<file path="src/rtl/mem_arbiter.sv">
// Two-port (instruction fetch I, load/store D) arbiter in front of mem_bus.
// Optional MEM_ARB_ROUND_ROBIN_EN: alternate grants on contention instead of strict D-over-I.
module mem_arbiter #(
    parameter int address_size = 18
) (
    input  logic                    clk,
    input  logic                    rst,
    input  logic                    i_req,
    input  logic [address_size-1:0] i_addr,
    input  logic [2:0]              i_num_bytes,
    output logic                    i_done,
    output logic [31:0]             i_rdata,
    input  logic                    d_req,
    input  logic [address_size-1:0] d_addr,
    input  logic                    d_is_write,
    input  logic [31:0]             d_wdata,
    input  logic [2:0]              d_num_bytes,
    output logic                    d_done,
    output logic [31:0]             d_rdata,
    output logic                    bus_start_request,
    output logic [address_size-1:0] bus_target_address,
    output logic                    bus_is_write,
    output logic [31:0]             bus_write_value,
    output logic [2:0]              bus_num_bytes,
    input  logic                    bus_request_done,
    input  logic [31:0]             bus_fetched_value,
    output logic                    grant_d
);

    typedef enum logic [1:0] {
        IDLE    = 2'd0,
        BUSY    = 2'd1,
        RELEASE = 2'd2
    } state_t;

    state_t state_q;
    logic   pick_d;

`ifdef MEM_ARB_ROUND_ROBIN_EN
    // last_grant_q = 1 means D won the previous arbitration.
    logic last_grant_q;
    assign pick_d = d_req && (!i_req || !last_grant_q);
`else
    assign pick_d = d_req;
`endif

    always_ff @(posedge clk) begin
        if (rst) begin
            state_q            <= IDLE;
            bus_start_request  <= 1'b0;
            bus_target_address <= '0;
            bus_is_write       <= 1'b0;
            bus_write_value    <= '0;
            bus_num_bytes      <= '0;
            grant_d            <= 1'b0;
            i_done             <= 1'b0;
            d_done             <= 1'b0;
            i_rdata            <= '0;
            d_rdata            <= '0;
`ifdef MEM_ARB_ROUND_ROBIN_EN
            last_grant_q       <= 1'b1;
`endif
        end else begin
            i_done <= 1'b0;
            d_done <= 1'b0;
            case (state_q)
                IDLE: begin
                    if (d_req || i_req) begin
                        bus_start_request <= 1'b1;
                        grant_d           <= pick_d;
                        state_q           <= BUSY;
`ifdef MEM_ARB_ROUND_ROBIN_EN
                        last_grant_q      <= pick_d;
`endif
                        if (pick_d) begin
                            bus_target_address <= d_addr;
                            bus_is_write       <= d_is_write;
                            bus_write_value    <= d_wdata;
                            bus_num_bytes      <= d_num_bytes;
                        end else begin
                            // Port I is fetch-only, so it never issues a write.
                            bus_target_address <= i_addr;
                            bus_is_write       <= 1'b0;
                            bus_write_value    <= '0;
                            bus_num_bytes      <= i_num_bytes;
                        end
                    end
                end
                BUSY: begin
                    if (bus_request_done) begin
                        bus_start_request <= 1'b0;
                        state_q           <= RELEASE;
                        if (grant_d) begin
                            d_rdata <= bus_fetched_value;
                            d_done  <= 1'b1;
                        end else begin
                            i_rdata <= bus_fetched_value;
                            i_done  <= 1'b1;
                        end
                    end
                end
                // Low start_request gap lets mem_bus return to its parse state.
                RELEASE: state_q <= IDLE;
                default: state_q <= IDLE;
            endcase
        end
    end

endmodule

</file>
<file path="config.mk">
export PLATFORM = ihp-sg13g2
export DESIGN_NAME = mem_arbiter
export DESIGN_NICKNAME = d
export VERILOG_FILES = /design/src/rtl/mem_arbiter.sv
export SDC_FILE = /design/constraint.sdc
export NUM_CORES = 1
export LEC_CHECK = 0
export BUFFER_PORTS_ARGS = -buffer_cell sg13g2_buf_2
export CORE_MARGIN = 22
export CORE_UTILIZATION = 50
export DETAILED_ROUTE_END_ITERATION = 10
export GPL_ROUTABILITY_DRIVEN = 0
export PLACE_DENSITY_LB_ADDON = 0.08
export RECOVER_POWER = 25
export SETUP_SLACK_MARGIN = 0.5
export SLEW_MARGIN = 20
export SYNTH_ARGS = -nofsm -noshare
export SYNTH_HDL_FRONTEND = slang
export SYNTH_SLANG_ARGS = --single-unit
</file>
<file path="constraint.sdc">
create_clock -name clk -period 1.01 [get_ports clk]
set_input_delay 0 -clock clk [delete_from_list [all_inputs] [get_ports clk]]
set_output_delay 0 -clock clk [all_outputs]
set_load 0.1 [all_outputs]
</file>
==> metrics.csv, run 1 <==
metric,value,unit
io_buffer_count,233,
stop_stage,4_1_cts,
synth.distinct_cells,23,
rows,38,
dpl_worst_slack,-2.556,ps
clock-sinks,124,
synth_top_area_cell,dfrbpq_1,
hold_buffers,109,
yosys.area.top_type_share,56.23,%
htreeDepth,5,
clock_path_buffers,3,
synth_seq_area_share,56.23,%
die_w,191.0,µm
cts_resized,426,
syn_area_per_cell,19.97,µm²
error_line,"[ERROR DPL-0038] Utilization greater than 100%, impossible to legalize",
die_h,191.0,µm
ys.flop_type,dfrbpq_1,
initial_core_util,51.20,%
cts_made_buffers,49,
postCtsSetupRepairBufs,54,
synth_area,10800,µm²
root_buffer,buf_8,
hpwl,21450,µm
status,stopped before the end,
synth_warnings,1,
boundaryPins,234,
synth_area_leaders,"dfrbpq_1 56%, mux2_1 14%, nor2b_1 8.1%, a21oi_1 4.8%, nor3_1 3.6%",
synthCells,541,
synth-seq-cells,124,
[stage by stage]
step           TNS [ps]  hold slack, ps  cells  cell area (µm²)
2_1_floorplan         0           109.1    664            12210
3_3_place_gp     -32.51           182.0    934            14270
3_5_place_dp     -2.856           185.8    934            14270
[cells in the mapped netlist (3+ instances only)]
cell type,n
dfrbpq_1,124
nand3_1,33
mux2_1,85
a21oi_1,57
buf_4,3
o21ai_1,33
buf_2,27
buf_8,5
nor3_1,43
buf_1,15
nor2b_1,97
buf_16,3
nand2_1,3
nor2_1,3
[kinds of logic after synthesis]
group	Yosys count	share of synthesized area (%)
buffers and inverters	54	6.097
flip-flops	124	56.23
AND/OR/NAND/NOR	186	15.65
AO/OA/AOI/OAI	91	7.676
multiplexers	85	14.28
other	1	0.06718
==> run 2: changes to the inputs <==
--- a/config.mk
+++ b/config.mk
@@ -7,12 +7,11 @@
 export LEC_CHECK = 0
 export BUFFER_PORTS_ARGS = -buffer_cell sg13g2_buf_2
 export CORE_MARGIN = 22
-export CORE_UTILIZATION = 50
+export CORE_UTILIZATION = 35
 export DETAILED_ROUTE_END_ITERATION = 10
 export GPL_ROUTABILITY_DRIVEN = 0
-export PLACE_DENSITY_LB_ADDON = 0.08
+export PLACE_DENSITY_LB_ADDON = 0.15
 export RECOVER_POWER = 25
-export SETUP_SLACK_MARGIN = 0.5
 export SLEW_MARGIN = 20
 export SYNTH_ARGS = -nofsm -noshare
 export SYNTH_HDL_FRONTEND = slang
==> run 2 against run 1 <==
The flow now finishes, with violations (max-fanout violations). Synthesized cell count stayed put. Synthesized area unchanged.
==> metrics.csv, run 2 <==
metric,value,unit,change
status,"complete, but fails checks",,
violations,max-fanout violations,,
worstHoldPathCells,4,,
viasPerCell,4.973,,
worst_hold_startpoint,rst,,
min_period,992.4,ps,
layout_common_cells,"249 x buf_2, 124 x tiehi, 123 x dfrbpq_1",,
critPathTopFamily,buffers and inverters,,
place_area,14180,µm²,-0.61%
cp_max_fo,8,,
finalSetupViolCount,0,,
area_growth,64.73,%,
synth.distinct_cells,23,,unchanged
drt_iter0_markers,219,,
clock_path_buffers,3,,unchanged
hpwl,21910,µm,+2.1%
tap_cells,0,,
switching_share,21.42,%,
crit_path_top_delay_cell,dfrbpq_1,,
io_buffer_count,233,,unchanged
yosys.area.top_type_share,56.23,%,unchanged
maxSlewViolCount,0,,
htreeDepth,5,,unchanged
overflow,0,,
cpMostUsedCell,buf_4,,
nNetsFinal,1222,,
cts_tree,done,,
drv_fanout,1,,
max_cap_violations,0,,
final_common_cell,buf_2,,
irDropWorstVdd,48.26,mV,
synth_top_area_cell,dfrbpq_1,,
hold_class,in2reg,,
max-slew-margin-rel,90.61,%,
diodes,0,,
worstPathRequired,1250,ps,
p_sw,3437,µW,
grt_pass1_wl,43090,µm,
synth_common_cells,"124 x dfrbpq_1, 97 x nor2b_1, 85 x mux2_1",,
cts_made_buffers,49,,unchanged
root_buffer,buf_8,,
fmax,1008,MHz,
clockPowerShare,41.0,%,
power_density,901.5,nW/µm²,
synth_warnings,1,,unchanged
synth_area_leaders,"dfrbpq_1 56%, mux2_1 14%, nor2b_1 8.1%, a21oi_1 4.8%, nor3_1 3.6%",,
crit_path_start_kind,flip-flop,,
routed_wl,28660,µm,
drc,0,,
p_leak,0.9619,µW,
cpPeakStageDelay,170,ps,
cp-end-kind,flip-flop,,
yosysMostFrequentCell,dfrbpq_1,,
rrSetupSlack,20,ps,
rr_endpoint,d_rdata[30],,
hold_viol,0,,
drt-pass1-iter-count,4,,
fill_cells,1548,,
grt_usage,7.937,%,
synthCells,541,,unchanged
worst_pin_slew,235.5,ps,
wl_per_cell,25.75,µm,
largestRegisters,"bus_write_value (32), d_rdata (32), i_rdata (32)",,
utilization,58.42,%,
reg2reg_depth,6,,
die_w,219.7,µm,+15%
path_clk_slew,20,ps,
stdcell_area,17800,µm²,
rsz0062_at_grt,true,,
seqPwrFrac,44.1,%,
grt_pass1_vias,6002,,
p_int,12610,µW,
ys.flop_type,dfrbpq_1,,
whs_endpoint,d_rdata[0],,
r2r_start,state_q[1],,
comb_power_share,14.9,%,
antenna_found_initial,0,,
finClkSkew,2.972,ps,
synth_seq_area_share,56.23,%,unchanged
ant_nets,0,,
grt_max_degree,17,,
clock-sinks,124,,unchanged
syn_area_per_cell,19.97,µm²,unchanged
worst_ep_arrival_time,1240,ps,
crit_type,reg2reg,,
drive_gt1_share,29.47,%,
die_h,219.7,µm,+15%
rows,46,,+21%
die-area,48260,µm²,
synth-seq-cells,124,,unchanged
total_power,16040,µW,
initial_core_util,35.46,%,-16 points
vias,5535,,
timing.final.crit_share,98.26,%,
synth_area,10800,µm²,unchanged
critical_path_buf_inv_count,3,,
path_cells,"nand3b_1, buf_4, nor2_2, buf_4, buf_8, mux2_1",,
core-area,30460,µm²,
boundaryPins,234,,unchanged
clk_latency,360,ps,
[run 2: cell counts after synthesis]
No cell type changed its count.
[run 2: worst min-delay path: cells and delay by family]
family | cells | cell delay, ps
muxes | 1 | 100
buffers and inverters | 2 | 230
and+or+nand+nor | 1 | 30
[run 2: layer usage]
metal	up-vias	track usage, %	routed length [µm]
Metal5	-	0	0
Metal4	0	0.1012	327
Metal3	60	12.94	12890
Metal1	2987	-	-
Metal2	2488	19.43	15440
[run 2: worst max path at each step]
stage | to | cells past startpoint | start | slack (ps)
detailed placement | d_rdata[30] | 6 | state_q[1] | -6
finish | d_rdata[30] | 6 | state_q[1] | 20
floorplan | d_rdata[10] | 4 | grant_d | 40
global route | d_rdata[30] | 6 | state_q[1] | -50
global placement | d_rdata[27] | 6 | state_q[1] | 20
CTS | d_rdata[30] | 6 | state_q[1] | -7
[run 2: timing repair]
| item | CTS | global route |
|---|---|---|
| pin swaps | 0 | 1 |
| resized for setup | 0 | 20 |
| setup buffers | 0 | 6 |
| setup endpoints to repair | 4 | 73 |
| hold buffers | 110 | 0 |
| hold endpoints to repair | 123 | 0 |
[run 2: cell type report]
| cell class | count | area [µm²] | area share (%) |
|---|---|---|---|
| flip-flops and latches | 124 | 6076 | 34.15 |
| repair buffers | 448 | 5216 | 29.31 |
| multi-input cells | 362 | 4062 | 22.83 |
| clock buffers | 50 | 1511 | 8.493 |
| tie cells | 124 | 899.9 | 5.057 |
| clock inverters | 4 | 21.77 | 0.1223 |
| inverters | 1 | 7.258 | 0.04078 |
[run 2: logic make-up (layout without fill, tap and decap cells)]
logic type | Yosys count | count (layout) | synth area share [%]
multiplexers | 85 | 85 | 14.28
AND/OR/NAND/NOR | 186 | 186 | 15.65
flip-flops | 124 | 124 | 56.23
AO/OA/AOI/OAI | 91 | 91 | 7.676
other | 1 | 124 | 0.06718
buffers and inverters | 54 | 503 | 6.097
[run 2: stage by stage]
stage | TNS, ps | worst slack [ps] | hold WS, ps | std cells
detailed placement | -5.739 | -5.739 | 186.8 | 943
finish | 0 | 17.58 | 39.54 | 1113
global route | -949.2 | -50.67 | 33.48 | 1113
CTS | -10.42 | -7.415 | 28.63 | 1107
floorplan | 0 | 37.74 | 116.1 | 664
global placement | 0 | 23.83 | 187.0 | 942
[run 2: power groups by stage]
stage	sequential, µW	clock [µW]	combinational (µW)
floorplan	7950	0	653
global placement	7120	0	2040
detailed placement	7120	0	2060
CTS	7070	6680	2320
global route	7090	6960	2520
finish	7070	6580	2390
Power figures use the tool's default switching activity.
==> run 3: changes to the inputs <==
--- a/config.mk
+++ b/config.mk
@@ -5,6 +5,7 @@
 export SDC_FILE = /design/constraint.sdc
 export NUM_CORES = 1
 export LEC_CHECK = 0
+export ABC_AREA = 1
 export BUFFER_PORTS_ARGS = -buffer_cell sg13g2_buf_2
 export CORE_MARGIN = 22
 export CORE_UTILIZATION = 35
@@ -12,6 +13,7 @@
 export GPL_ROUTABILITY_DRIVEN = 0
 export PLACE_DENSITY_LB_ADDON = 0.15
 export RECOVER_POWER = 25
+export SKIP_CTS_REPAIR_TIMING = 1
 export SLEW_MARGIN = 20
 export SYNTH_ARGS = -nofsm -noshare
 export SYNTH_HDL_FRONTEND = slang
==> run 3 against run 2 <==
The flow finishes with violations (negative hold slack, max-fanout violations). Utilization is 2.1 points lower. Global-route usage is 0.42 points lower. Count of clock-buffer cells in the layout is 1 lower. Synthesized cell count is 37% higher. Sequential share of layout area is 0.39 points lower. Sequential cell count stayed put. Clock skew is 14 ps higher. Die area is 4.4% higher. Combinational power is 15% higher. Via count is 11% higher. Largest cell class unchanged. Highest routed layer unchanged.
==> metrics.csv, run 3 <==
metric,value,unit,change
grt_pass1_wl,42790,µm,-0.70%
viasPerCell,4.738,,-4.7%
drive_gt1_share,24.63,%,-4.8 points
metal4WireLength,351,µm,+7.3%
worst_hold_startpoint,i_addr[6],,
clockPowerShare,40.0,%,-1.0 points
r2r_start,state_q[0],,
synth.distinct_cells,18,,-22%
yosys.area.top_type_share,53.28,%,-3.0 points
synthCells,741,,+37%
cts_made_buffers,49,,unchanged
cts_tree,done,,
synth_comb_area_leader,simple AND/OR/NAND/NOR gates,,
timing.final.crit_share,96.85,%,-1.4 points
worst_slack,31.78,ps,+14.21 ps
reg2reg_depth,9,,+3
power_density,915.4,nW/µm²,+1.5%
wl_metal3,14480,µm,+12%
ant_nets,0,,unchanged
ys.flop_type,dfrbpq_1,,
io_buffer_count,233,,unchanged
worstPathRequired,1260,ps,about the same
hold_class,in2reg,,
worstHoldPathCells,6,,+2
grt_max_degree,17,,unchanged
maxSlewViolCount,0,,unchanged
area_growth,57.91,%,
stdcell_area,18000,µm²,+1.2%
irDropWorstVdd,11.57,mV,-76%
nNetsFinal,1409,,+15%
rr_endpoint,i_rdata[13],,
switching_share,22.72,%,+1.3 points
drt_iter0_markers,178,,-19%
holdWs,-37.64,ps,-77.19 ps
rrSetupSlack,30,ps,about the same
synthSimpleGateAreaFrac,32.91,%,+17 points
clock_path_buffers,3,,unchanged
largestRegisters,"bus_write_value (32), d_rdata (32), i_rdata (32)",,
synth_seq_area_share,53.28,%,-3.0 points
synth_warnings,1,,unchanged
finClkSkew,16.49,ps,+13.51 ps
drt-pass1-iter-count,4,,unchanged
layout_common_cells,"234 x buf_2, 156 x nand2_1, 124 x tiehi",,
place_area,14680,µm²,+3.5%
clock-sinks,124,,unchanged
rows,47,,+2.2%
final_common_cell,buf_2,,
p_int,12740,µW,+1.0%
violations,"negative hold slack, max-fanout violations",,
rsz0062_at_grt,true,,
die-area,50400,µm²,+4.4%
seqPwrFrac,43.3,%,-0.8 points
hpwl,22860,µm,+4.4%
synth-seq-cells,124,,unchanged
yosysMostFrequentCell,nand2_1,,
antenna_found_initial,0,,unchanged
initial_core_util,35.65,%,+0.19 points
root_buffer,buf_8,,
path_clk_slew,20,ps,about the same
syn_area_per_cell,15.39,µm²,-23%
tap_cells,0,,unchanged
synth_area,11400,µm²,+5.5%
grt_usage,7.520,%,-0.42 points
die_w,224.5,µm,+2.2%
synth_xor_area_share,0,%,unchanged
crit_type,reg2reg,,
synth.area.mux_share,0,%,-14 points
synth_common_cells,"156 x nand2_1, 124 x dfrbpq_1, 86 x nand2b_1",,
fmax,1022,MHz,+1.5%
worst_ep_arrival_time,1230,ps,about the same
p_sw,3744,µW,+8.9%
synth_top_area_cell,dfrbpq_1,,
total_power,16480,µW,+2.7%
whs_endpoint,bus_target_address[6],,
grt_pass1_vias,6293,,+4.8%
wl_per_cell,23.05,µm,-11%
max_cap_violations,0,,unchanged
status,"complete, but fails checks",,
min_period,978.2,ps,-14.21 ps
cp-end-kind,flip-flop,,
drv_fanout,1,,unchanged
vias,6155,,+11%
drc,0,,unchanged
core-area,31980,µm²,+5.0%
utilization,56.30,%,-2.1 points
hold_viol,8,,+8
diodes,0,,unchanged
die_h,224.5,µm,+2.2%
dpl_worst_slack,-148.9,ps,-143.1 ps
finalSetupViolCount,0,,unchanged
htreeDepth,5,,unchanged
max-slew-margin-rel,82.27,%,-8.3 points
clk_latency,380,ps,+20 ps
synth_compound_area_share,4.535,%,-3.1 points
p_leak,1.007,µW,+4.6%
cp_max_fo,8,,unchanged
routed_wl,29940,µm,+4.5%
worst_pin_slew,444.5,ps,+209.0 ps
overflow,0,,unchanged
crit_path_start_kind,flip-flop,,
wl_metal2,15110,µm,-2.2%
crit_start,state_q[0],,
comb_power_share,16.7,%,+1.8 points
boundaryPins,234,,unchanged
synth_area_leaders,"dfrbpq_1 53%, nand2_1 9.9%, nand2b_1 6.8%, nor2b_1 6.7%, nand4_1 6.1%",,
-- run 3: logic make-up after synthesis --
| kind of cell | Yosys count |
|---|---|
| flip-flops | 124 |
| buffers and inverters | 118 |
| AO/OA/AOI/OAI | 57 |
| AND/OR/NAND/NOR | 441 |
| other | 1 |
-- run 3: through the flow --
step	cells	TNS (ps)	hold slack, ps
final	1299	0	-37.64
after global routing	1299	-16.51	3.432
after CTS	1193	-3264	-215.5
after detailed placement	1140	-3474	180.9
after global placement	1139	0	179.6
after floorplan	864	0	114.5
-- run 3: how the worst max path moves through the flow --
stage | to | slack, ps | cells past startpoint
global route | d_rdata[31] | -8 | 7
floorplan | i_rdata[10] | 10 | 7
CTS | d_rdata[18] | -140 | 8
detailed placement | d_rdata[7] | -150 | 8
finish | i_rdata[13] | 30 | 9
global placement | bus_target_address[13] | 4 | 7
-- run 3: power groups by stage --
stage | Sequential [µW] | Clock [µW] | Combinational, µW
4_1_cts | 7140 | 6700 | 2450
3_3_place_gp | 7190 | 0 | 2440
5_1_grt | 7160 | 6970 | 2930
2_1_floorplan | 8160 | 0 | 835
6_report | 7140 | 6590 | 2750
3_5_place_dp | 7190 | 0 | 2450
-- run 3: layout make-up --
class	count	area [µm²]
clock buffer	49	1504
clock inverter	4	21.77
fill	1819	13970
inverter	56	315.7
multi-input combinational	498	4280
sequential	124	6078
tie	124	899.9
timing repair buffer	444	4904
-- run 3: layer usage --
metal,vias to the layer above,global-route usage [%],share of wire (%)
Metal5,-,0,0
Metal4,0,0.06959,1.2
Metal3,52,13.69,48
Metal2,2679,16.58,50
Metal1,3424,-,-
-- run 3: critical path, stage by stage (launching register included) --
cell and delay [ps]:
dfrbpq_2 190, inv_2 30, nor2_2 120, buf_8 110
buf_8 80, buf_8 80, buf_2 80, nand4_1 90
nand2_1 50, nor2b_1 30
